$ cat config.mk
export PLATFORM = ihp-sg13g2
export DESIGN_NAME = plic_claim_master
export DESIGN_NICKNAME = d
export VERILOG_FILES = /design/src/rtl/plic_claim_master.sv
export SDC_FILE = /design/constraint.sdc
export NUM_CORES = 1
export LEC_CHECK = 0
export BUFFER_PORTS_ARGS = -buffer_cell sg13g2_buf_2
export CORE_MARGIN = 20
export CORE_UTILIZATION = 42
export DETAILED_ROUTE_END_ITERATION = 8
export HOLD_SLACK_MARGIN = 0.1
export PLACE_DENSITY = 0.89
export SETUP_SLACK_MARGIN = 0.02
export SLEW_MARGIN = 20
export SYNTH_ARGS = -nofsm -noshare
export SYNTH_HDL_FRONTEND = slang
export SYNTH_SLANG_ARGS = --single-unit
$ cat constraint.sdc
create_clock -name pclk -period 2.7 [get_ports pclk]
set_input_delay 0.27 -clock pclk [delete_from_list [all_inputs] [get_ports pclk]]
set_output_delay 0.27 -clock pclk [all_outputs]
set_load 0.01 [all_outputs]
$ cat src/rtl/plic_claim_master.sv
// APB4 initiator that claims a PLIC interrupt, hands the ID to a handler over valid/ready,
// waits for the handler's done, then writes the same ID back to complete it.
module plic_claim_master #(
    parameter int unsigned            ADDR_WIDTH = 32,
    parameter logic [ADDR_WIDTH-1:0]  BASE_ADDR  = 32'h0000_0000,
    parameter logic [ADDR_WIDTH-1:0]  CLAIM_OFS  = 32'h24,
    parameter int unsigned            ID_WIDTH   = 5,
    parameter int unsigned            TIMEOUT    = 16
) (
    input  logic                  pclk,
    input  logic                  presetn,
    input  logic                  en_i,
    input  logic                  irq_i,
    output logic [ADDR_WIDTH-1:0] paddr_o,
    output logic [2:0]            pprot_o,
    output logic                  psel_o,
    output logic                  penable_o,
    output logic                  pwrite_o,
    output logic [31:0]           pwdata_o,
    output logic [3:0]            pstrb_o,
    input  logic                  pready_i,
    input  logic [31:0]           prdata_i,
    input  logic                  pslverr_i,
    output logic                  id_valid_o,
    input  logic                  id_ready_i,
    output logic [ID_WIDTH-1:0]   id_o,
    input  logic                  done_i,
    output logic                  busy_o,
    output logic                  spur_o,
    output logic                  err_o
);

    localparam int unsigned           CntW      = $clog2(TIMEOUT) + 1;
    localparam logic [CntW-1:0]       CntMax    = CntW'(TIMEOUT - 1);
    localparam logic [ADDR_WIDTH-1:0] ClaimAddr = BASE_ADDR + CLAIM_OFS;

    localparam logic [3:0] StIdle     = 4'd0;
    localparam logic [3:0] StRdSetup  = 4'd1;
    localparam logic [3:0] StRdAccess = 4'd2;
    localparam logic [3:0] StDispatch = 4'd3;
    localparam logic [3:0] StWaitDone = 4'd4;
    localparam logic [3:0] StWrSetup  = 4'd5;
    localparam logic [3:0] StWrAccess = 4'd6;
    localparam logic [3:0] StGap      = 4'd7;

    logic [3:0]          state_q, state_d;
    logic [ID_WIDTH-1:0] id_q, id_d;
    logic [CntW-1:0]     cnt_q, cnt_d;
    logic                spur_q, spur_d;
    logic                err_q, err_d;
    logic                timed_out;
    logic                apb_phase, wr_phase;
    logic                unused_prdata;

    // Only the low ID_WIDTH bits of the claim register carry the ID.
    assign unused_prdata = ^prdata_i[31:ID_WIDTH];

    assign timed_out = !pready_i && (cnt_q == CntMax);

    always_ff @(posedge pclk or negedge presetn) begin
        if (!presetn) begin
            state_q <= StIdle;
            id_q    <= '0;
            cnt_q   <= '0;
            spur_q  <= 1'b0;
            err_q   <= 1'b0;
        end else begin
            state_q <= state_d;
            id_q    <= id_d;
            cnt_q   <= cnt_d;
            spur_q  <= spur_d;
            err_q   <= err_d;
        end
    end

    always_comb begin
        state_d = state_q;
        id_d    = id_q;
        cnt_d   = cnt_q;
        spur_d  = 1'b0;
        err_d   = 1'b0;
        case (state_q)
            StIdle: begin
                if (en_i && irq_i) begin
                    state_d = StRdSetup;
                    cnt_d   = '0;
                end
            end
            StRdSetup: state_d = StRdAccess;
            StRdAccess: begin
                if (pready_i) begin
                    if (pslverr_i) begin
                        err_d   = 1'b1;
                        state_d = StGap;
                    end else begin
                        id_d = prdata_i[ID_WIDTH-1:0];
                        if (prdata_i[ID_WIDTH-1:0] == '0) begin
                            spur_d  = 1'b1;
                            state_d = StGap;
                        end else begin
                            state_d = StDispatch;
                        end
                    end
                end else if (timed_out) begin
                    err_d   = 1'b1;
                    state_d = StGap;
                end else begin
                    cnt_d = cnt_q + 1'b1;
                end
            end
            StDispatch: begin
                if (id_ready_i) state_d = StWaitDone;
            end
            StWaitDone: begin
                // en_i is deliberately ignored: a claimed ID must always be completed.
                if (done_i) begin
                    state_d = StWrSetup;
                    cnt_d   = '0;
                end
            end
            StWrSetup: state_d = StWrAccess;
            StWrAccess: begin
                if (pready_i) begin
                    err_d   = pslverr_i;
                    state_d = StGap;
                end else if (timed_out) begin
                    err_d   = 1'b1;
                    state_d = StGap;
                end else begin
                    cnt_d = cnt_q + 1'b1;
                end
            end
            StGap:   state_d = StIdle;
            default: state_d = StIdle;
        endcase
    end

    assign apb_phase = (state_q == StRdSetup) || (state_q == StRdAccess) ||
                       (state_q == StWrSetup) || (state_q == StWrAccess);
    assign wr_phase  = (state_q == StWrSetup) || (state_q == StWrAccess);

    assign psel_o     = apb_phase;
    assign penable_o  = (state_q == StRdAccess) || (state_q == StWrAccess);
    assign pwrite_o   = wr_phase;
    assign paddr_o    = apb_phase ? ClaimAddr : '0;
    assign pwdata_o   = wr_phase ? 32'(id_q) : 32'h0;
    assign pstrb_o    = wr_phase ? 4'hF : 4'h0;
    assign pprot_o    = 3'b000;
    assign id_valid_o = (state_q == StDispatch);
    assign id_o       = id_q;
    assign busy_o     = (state_q != StIdle);
    assign spur_o     = spur_q;
    assign err_o      = err_q;

endmodule

Yosys cells after proc, flatten, opt, wreduce, memory -nomap -nowiden
Cells that the tools add are included.
W data, S select, Z words.
- register bits: 16
- input port bits: 40
- output and inout bits: 83
- word-level logic and storage cells: 61
- $add $sub $neg: 1
- equality and inequality tests: 12
- muxes and demuxes: 26
- bitwise gates (word level): 1
- reductions and logical operators: 16
- operators with widths (operator ; count):
    $mux W4 ; 7
    $pmux W4 S7 ; 1
    $mux W5 ; 5
    $pmux W5 S3 ; 1
    $eq A4 B3 Y1 const B ; 3
    $eq A4 B2 Y1 const B ; 2
    $mux W1 ; 8
    $ne A2 B2 Y1 const B ; 4
    $mux W3 ; 2
    $mux W6 ; 1
    $reduce_and A3 Y1 ; 2
    $add A5 B1 Y5 const B ; 1
    $eq A5 B4 Y1 const B ; 1
    $logic_not A5 Y1 ; 1
    $logic_or A1 B1 Y1 ; 5
    $reduce_and A5 Y1 ; 1
    $eq A4 B1 Y1 const B ; 1
    $logic_not A4 Y1 ; 1
    $reduce_bool A4 Y1 ; 1
    $reduce_bool A3 Y1 ; 1
    $logic_and A1 B1 Y1 ; 2
    $ne A2 B1 Y1 const B ; 1
    $pmux W1 S2 ; 1
    $reduce_or A2 Y1 ; 1
    other kinds (2) ; 2

Depth between registers and ports, before layout
Gate-level depths: netlist (run 1).
- word-level depth: 5
- depth in mapped cells: 5
- mapped depth without buffers: 4

Least setup slack after synthesis (run 1)
OpenSTA, ideal clock, no wires.
- kind: reg-to-output
- start: register state_q[0]
- end: output port pwdata_o[0]
- data arrival time: 0.834 ns
- required time: 2.430 ns
- path slack: 1.596 ns
- stages on the path, launching flop included: 6
- path buffers: 2
- cells stage by stage: dfrbpq_1 > buf_16 > xor2_1 > and2_1 > buf_2 > and2_1
- cells in the longest elaborated chain, start to end: 3
- elaborated cells on any way between the ends: 4
- those cells by class: eq/ne (2); mux (1); reduce/logical (1)
- ends and longest elaborated chain (item ; RTL line ; RTL):
    start: declaration ; 46 ; logic [3:0] state_q, state_d;
    start signal: assignment ; 62 ; state_q <= StIdle;
    start signal: assignment ; 68 ; state_q <= state_d;
    $eq A4 B3 Y1 ; 140 ; assign wr_phase = (state_q == StWrSetup) || (state_q == StWrAccess);
    $logic_or A1 B1 Y1 (*) ; 140 ;
    via pwrite_o ; 18 ; output logic pwrite_o,
    $mux W5 (*) ; 146 ; assign pwdata_o = wr_phase ? 32'(id_q) : 32'h0;
    end: declaration ; 19 ; output logic [31:0] pwdata_o,
The timed path passes the listed nets; every way through them passes the cells marked *.

Worst setup path after layout (run 1)
- start: register state_q[1]
- end: output port pwdata_o[0]
- cells in the longest elaborated chain, start to end: 3
- elaborated cells on any way between the ends: 4
- those cells by class: eq/ne (2); mux (1); reduce/logical (1)
- ends and longest elaborated chain (item ; RTL line):
    $eq A4 B3 Y1 ; 140
    $logic_or A1 B1 Y1 (*) ; 140
    $mux W5 (*) ; 146
Mark *: on every way between the ends. The rest lies on a longest branch, timed or not.

==> results of run 1 <==
==> layer usage <==
layer | track usage (%) | part of all wire [%]
Metal2 | 14.6 | 55
Metal3 | 8.83 | 45
Metal4 | 0 | 0.67
Metal5 | 0 | 0
==> registers in the layout, summed over array words and instances, names as in the netlist <==
signal / cells
spur_o: 1
cnt_q: 5
state_q: 3
id_o: 5
err_o: 1
==> per-stage QoR <==
step	hold slack [ns]	instances	instance area [sq um]
2_1_floorplan	0.275	212	2470
3_3_place_gp	0.298	181	2210
3_5_place_dp	0.306	181	2210
4_1_cts	0.280	187	2260
5_1_grt	0.269	187	2260
6_report	0.288	187	2260
==> worst max-delay path, stage by stage, from the launching register on <==
cell and delay, ns:
dfrbpq_1 0.22, xor2_1 0.22, and2_1 0.17, buf_1 0.16
and2_1 0.12, buf_2 0.09
==> cell families (layout without fill, tap and decap cells) <==
group / Yosys count / after routing
xor+xnor: 1 / 1
flops: 15 / 15
compound gates: 17 / 17
mux: 5 / 5
simple gates: 40 / 40
buf+inv: 74 / 49
other cells: 1 / 60
==> where the power goes <==
part           internal, W  switching, W  total [W]
Sequential        0.000426     0.0000537   0.000479
Clock            0.0000377     0.0000513  0.0000892
Combinational     0.000201      0.000241   0.000442
Total             0.000665      0.000346    0.00101
==> area by class of cell <==
type                    instances  share of cell area (%)
flip-flops and latches         15                    32.5
multi-input cells              63                    29.2
tie cells                      60                    19.2
repair buffers                 40                    15.6
clock buffers                   5                    2.00
inverters                       3                    1.28
clock inverters                 1                   0.240
==> synth_stat cells, drive strengths merged <==
cell	instances	share of area, %
a21o	2	1.2
nand2b	1	0.44
buf	71	30
nor2	4	1.4
or2	3	1.4
or3	1	0.71
nand3	3	1.3
xor2	1	0.71
nor3	3	1.3
nor2b	3	1.3
dfrbpq	15	36
nor4	3	2.1
a221oi	1	0.71
a22oi	1	0.53
nand2	5	1.8
and3	2	1.2
o21ai	6	2.7
inv	3	1.4
tielo	1	0.36
and2	9	4.0
nand4	1	0.53
mux2	5	4.4
a21oi	7	3.1
nand3b	2	1.2
==> final timing paths <==
| check | slack, ns | to | startpoint | cells past startpoint |
|---|---|---|---|---|
| max | 1.27 | pwdata_o[0] | state_q[1] | 5 |
| min | 0.29 | id_o[1] | prdata_i[1] | 2 |
| max reg2reg | 1.58 | id_o[4] | state_q[2] | 4 |
| min reg2reg | 0.32 | cnt_q[4] | cnt_q[4] | 1 |
| max in group asynchronous | 2.06 | id_o[4] | presetn | 2 |
| min in group asynchronous | 0.33 | cnt_q[2] | presetn | 1 |
==> cells in the final DEF (no fill, tap or decap), types with 3 or more instances in the layout <==
cell type	netlist	layout
nor2b_1	3	3
nand2_1	5	5
a21oi_1	7	7
nor3_1	3	3
nor2_1	4	4
buf_1	66	5
mux2_1	5	5
and2_1	9	9
inv_1	2	3
nand3_1	3	3
tielo	1	60
dfrbpq_1	15	15
buf_2	2	40
o21ai_1	6	6
==> results.sh, run 1 <==
export IMPL_outcome="finished, final reports clean"
export IMPL_routed_wl_microns=4760
export IMPL_post_place_ws_ns=1.46
export IMPL_cts_hold_buf=0
export IMPL_period_share_pct=53.1
export IMPL_ys_seq_area_share_pct=36.0
export IMPL_cts_resized=0
export IMPL_layout_drive_gt1_share_pct=23.5
export IMPL_fin_setup_tns_ns=0
export IMPL_worstPathArrival_ns=1.16
export IMPL_final_nets=228
export IMPL_grt_antenna_before_repair=0
export IMPL_drtIter0Drc=39
export IMPL_cts_max_path_buffers=2
export IMPL_ioPinCount=123
export IMPL_fmax_ghz=0.697
export IMPL_fp_dieH_microns=110
export IMPL_hold_class="in -> reg"
export IMPL_drt_pass1_iter_count=4
export IMPL_power_density_nw_per_um2=447
export IMPL_syn_to_final_growth_pct=10.8
export IMPL_gp_congestion=0.605
export IMPL_rsz0062_at_grt="false"
export IMPL_worstPathRequired_ns=2.43
export IMPL_path_class="reg -> out"
export IMPL_layout_setup_ws_ns=1.27
export IMPL_grt_max_degree=9
export IMPL_ys_types=30
export IMPL_worstSkewPairLatency_ns=0.18
export IMPL_avgSynthCellArea_sq_um=13.4
export IMPL_cts_root_buf="buf_2"
export IMPL_startpoint_type="flip-flop"
export IMPL_skew_ns=0.00744
export IMPL_final_max_slew_viol_count=0
export IMPL_wl_metal2_microns=2590
export IMPL_die_area_sq_um=12000
export IMPL_slew_headroom_pct=91.0
export IMPL_grt_overflow=0
export IMPL_synth_xor_area_share_pct=0.710
export IMPL_routed_wl_metal3_microns=2130
export IMPL_leakage_nw=143
export IMPL_insertedDiodeCount=0
export IMPL_core_sq_um=4440
export IMPL_clock_sinks=15
export IMPL_grt_pass1_vias=958
export IMPL_yosys_area_share_simple_pct=18.9
export IMPL_io_buffers=35
export IMPL_ir_drop_v=0.00162
export IMPL_clkTransAtPathRegs_ns=0.05
export IMPL_nFillCells=271
export IMPL_finalCoreUtilization_pct=51.0
export IMPL_synth_cells=153
export IMPL_grt_pass1_wl_microns=7140
export IMPL_drc=0
export IMPL_tightest_slew_ns=0.225
export IMPL_power_w=0.00101
export IMPL_synth_area_sq_um=2040
export IMPL_cts_tree="built"
export IMPL_die_w_microns=110
export IMPL_drv_cap=0
export IMPL_metal4_length_microns=32
export IMPL_synth_comb_area_leader="buffers and inverters"
export IMPL_cts_setup_buffers=0
export IMPL_nWellTaps=0
export IMPL_cts_made_buffers=5
export IMPL_ant_nets=0
export IMPL_h_tree_depth=2
export IMPL_seq_area_sq_um=735
export IMPL_start_util_pct=46.0
export IMPL_cp_end_kind="output port"
export IMPL_layout_min_cycle_time_ns=1.43
export IMPL_grt_use_total_pct=5.68
export IMPL_setup_viol=0
export IMPL_crit_fanout=8
export IMPL_dp_hpwl_microns=4120
export IMPL_hold_violations=0
export IMPL_synthMuxAreaShare_pct=4.44
export IMPL_ys_warn_count=1
export IMPL_rows=17
export IMPL_drv_fanout=0
export IMPL_vias=847
export IMPL_synth_compound_area_share_pct=8.26
export IMPL_multi_input_area_sq_um=660
export IMPL_wl_per_cell_microns=25.4
export IMPL_viasPerCell=4.53
export IMPL_ys_ff_latch=15
No activity file was read; power rests on OpenSTA's default activity.
==> run 2: changes to the inputs <==
- CORE_UTILIZATION: 42 -> 39
- PLACE_DENSITY: 0.89 -> 0.84
- clock period: 2.7 -> 1.35 ns (I/O delays scaled with it)
==> run 2 against run 1 <==
- non-clock buffer count rose by 2
- final area is 1.8% higher
- cell count grew 1.1%
- wire length is 4.4% lower
- global-route usage shrank 0.72 points
- largest cell class unchanged
==> results.sh, run 2 (synthesis gave the netlist of run 1 again) <==
export IMPL_post_place_ws_ns=0.258
export IMPL_power_density_nw_per_um2=909
export IMPL_clock_sinks=15
export IMPL_hold_violations=0
export IMPL_dpl_cell_count=181
export IMPL_metal4_length_microns=17
export IMPL_grt_pass1_vias=880
export IMPL_nWellTaps=0
export IMPL_h_tree_depth=2
export IMPL_crit_fanout=8
export IMPL_cts_max_path_buffers=2
export IMPL_rows=18
export IMPL_cts_root_buf="buf_4"
export IMPL_cp_end_kind="output port"
export IMPL_start_util_pct=41.7
export IMPL_routed_wl_metal3_microns=2190
export IMPL_grt_pass1_wl_microns=6520
export IMPL_outcome="finished, final reports clean"
export IMPL_insertedDiodeCount=0
export IMPL_wl_metal2_microns=2340
export IMPL_skew_ns=0.00367
export IMPL_dp_hpwl_microns=3970
export IMPL_tightest_slew_ns=0.217
export IMPL_hold_class="in -> reg"
export IMPL_drtIter0Drc=50
export IMPL_clkTransAtPathRegs_ns=0.04
export IMPL_drc=0
export IMPL_grt_use_total_pct=4.96
export IMPL_startpoint="state_q[1]"
export IMPL_slew_headroom_pct=91.4
export IMPL_endpoint="pwdata_o[1]"
export IMPL_mostFrequentLayoutCells="tielo, buf_2, dfrbpq_1"
export IMPL_worstPathArrival_ns=1.06
export IMPL_wl_per_cell_microns=24.1
export IMPL_power_w=0.00210
export IMPL_ff2ff_path_depth=4
export IMPL_viasPerCell=4.29
export IMPL_layout_drive_gt1_share_pct=23.3
export IMPL_nFillCells=304
export IMPL_routed_wl_microns=4550
export IMPL_grt_antenna_before_repair=0
export IMPL_ant_nets=0
export IMPL_layout_min_cycle_time_ns=1.19
export IMPL_final_nets=230
export IMPL_reg2reg_from="state_q[0]"
export IMPL_layout_commonest_cell="tielo"
export IMPL_ir_drop_v=0.00371
export IMPL_cts_tree="built"
export IMPL_startpoint_type="flip-flop"
export IMPL_vias=811
export IMPL_grt_max_degree=9
export IMPL_core_sq_um=4900
export IMPL_gp_congestion=0.544
export IMPL_drt_pass1_iter_count=4
export IMPL_worstPathRequired_ns=1.22
export IMPL_ioPinCount=123
export IMPL_path_class="reg -> out"
export IMPL_final_cell_area_sq_um=2310
export IMPL_grt_overflow=0
export IMPL_instances_no_fill=189
export IMPL_fp_dieH_microns=112
export IMPL_leakage_nw=170
export IMPL_drv_fanout=0
export IMPL_cts_hold_buf=0
export IMPL_r2r_slack_ns=0.30
export IMPL_io_buffers=35
export IMPL_period_share_pct=88.2
export IMPL_fin_setup_tns_ns=0
export IMPL_setup_viol=0
export IMPL_final_max_slew_viol_count=0
export IMPL_drv_cap=0
export IMPL_die_area_sq_um=12600
export IMPL_die_w_microns=112
export IMPL_worstSkewPairLatency_ns=0.18
export IMPL_r2r_end="id_o[0]"
export IMPL_syn_to_final_growth_pct=12.9
export IMPL_dpl_instance_area_sq_um=2210
export IMPL_fmax_ghz=0.840
export IMPL_cts_made_buffers=5
export IMPL_layout_setup_ws_ns=0.160
export IMPL_rsz0062_at_grt="false"
[run 2: cell count changes in the layout (fill, tap and decap cells not counted), sizes merged]
cell / previous run / this run
buf: 45 / 47
[run 2: worst max-delay path: stages (launching register included)]
cell	delay (ns)
dfrbpq_1	0.23
xor2_1	0.16
and2_1	0.14
buf_1	0.14
and2_1	0.12
buf_2	0.08
[run 2: stage by stage]
step / hold slack, ns / utilization [%]
floorplan: 0.232 / -
global placement: 0.295 / 45.2
detailed placement: 0.297 / 45.2
CTS: 0.151 / 46.8
global route: 0.147 / 47.1
finish: 0.154 / 47.1
[run 2: layout make-up]
type | count | area (sq um) | share of cell area [%]
Clock buffer | 5 | 72.6 | 3.15
Clock inverter | 1 | 5.44 | 0.236
Inverter | 3 | 29.0 | 1.26
Multi-Input combinational cell | 63 | 660 | 28.6
Sequential cell | 15 | 735 | 31.9
Tie cell | 60 | 435 | 18.9
Timing Repair Buffer | 42 | 368 | 16.0
[run 2: per-layer routing]
layer	vias to the layer above	global-route usage, %	share of wire (%)
Metal1	459	-	-
Metal2	348	11.7	51
Metal3	4	8.54	48
Metal4	0	0	0.37
Metal5	-	0	0
[run 2: how the worst min path moves through the flow]
stage                           start  endpoint  cells after the start
after floorplan               presetn  cnt_q[0]                      0
after global placement       cnt_q[4]  cnt_q[4]                      1
after detailed placement     cnt_q[4]  cnt_q[4]                      1
after CTS                 prdata_i[4]   id_o[4]                      2
after global routing      prdata_i[3]   id_o[3]                      2
final                     prdata_i[4]   id_o[4]                      2
[run 2: where the power goes]
group | switching (W) | total [W] | internal [W]
Clock | 0.000105 | 0.000243 | 0.000138
Combinational | 0.000478 | 0.000897 | 0.000419
Sequential | 0.000102 | 0.000957 | 0.000854
[run 2: what timing repair did]
item,4_1_cts,5_1_grt
endpoints found under the setup margin,0,4
resized for setup,0,0
setup buffers,0,2
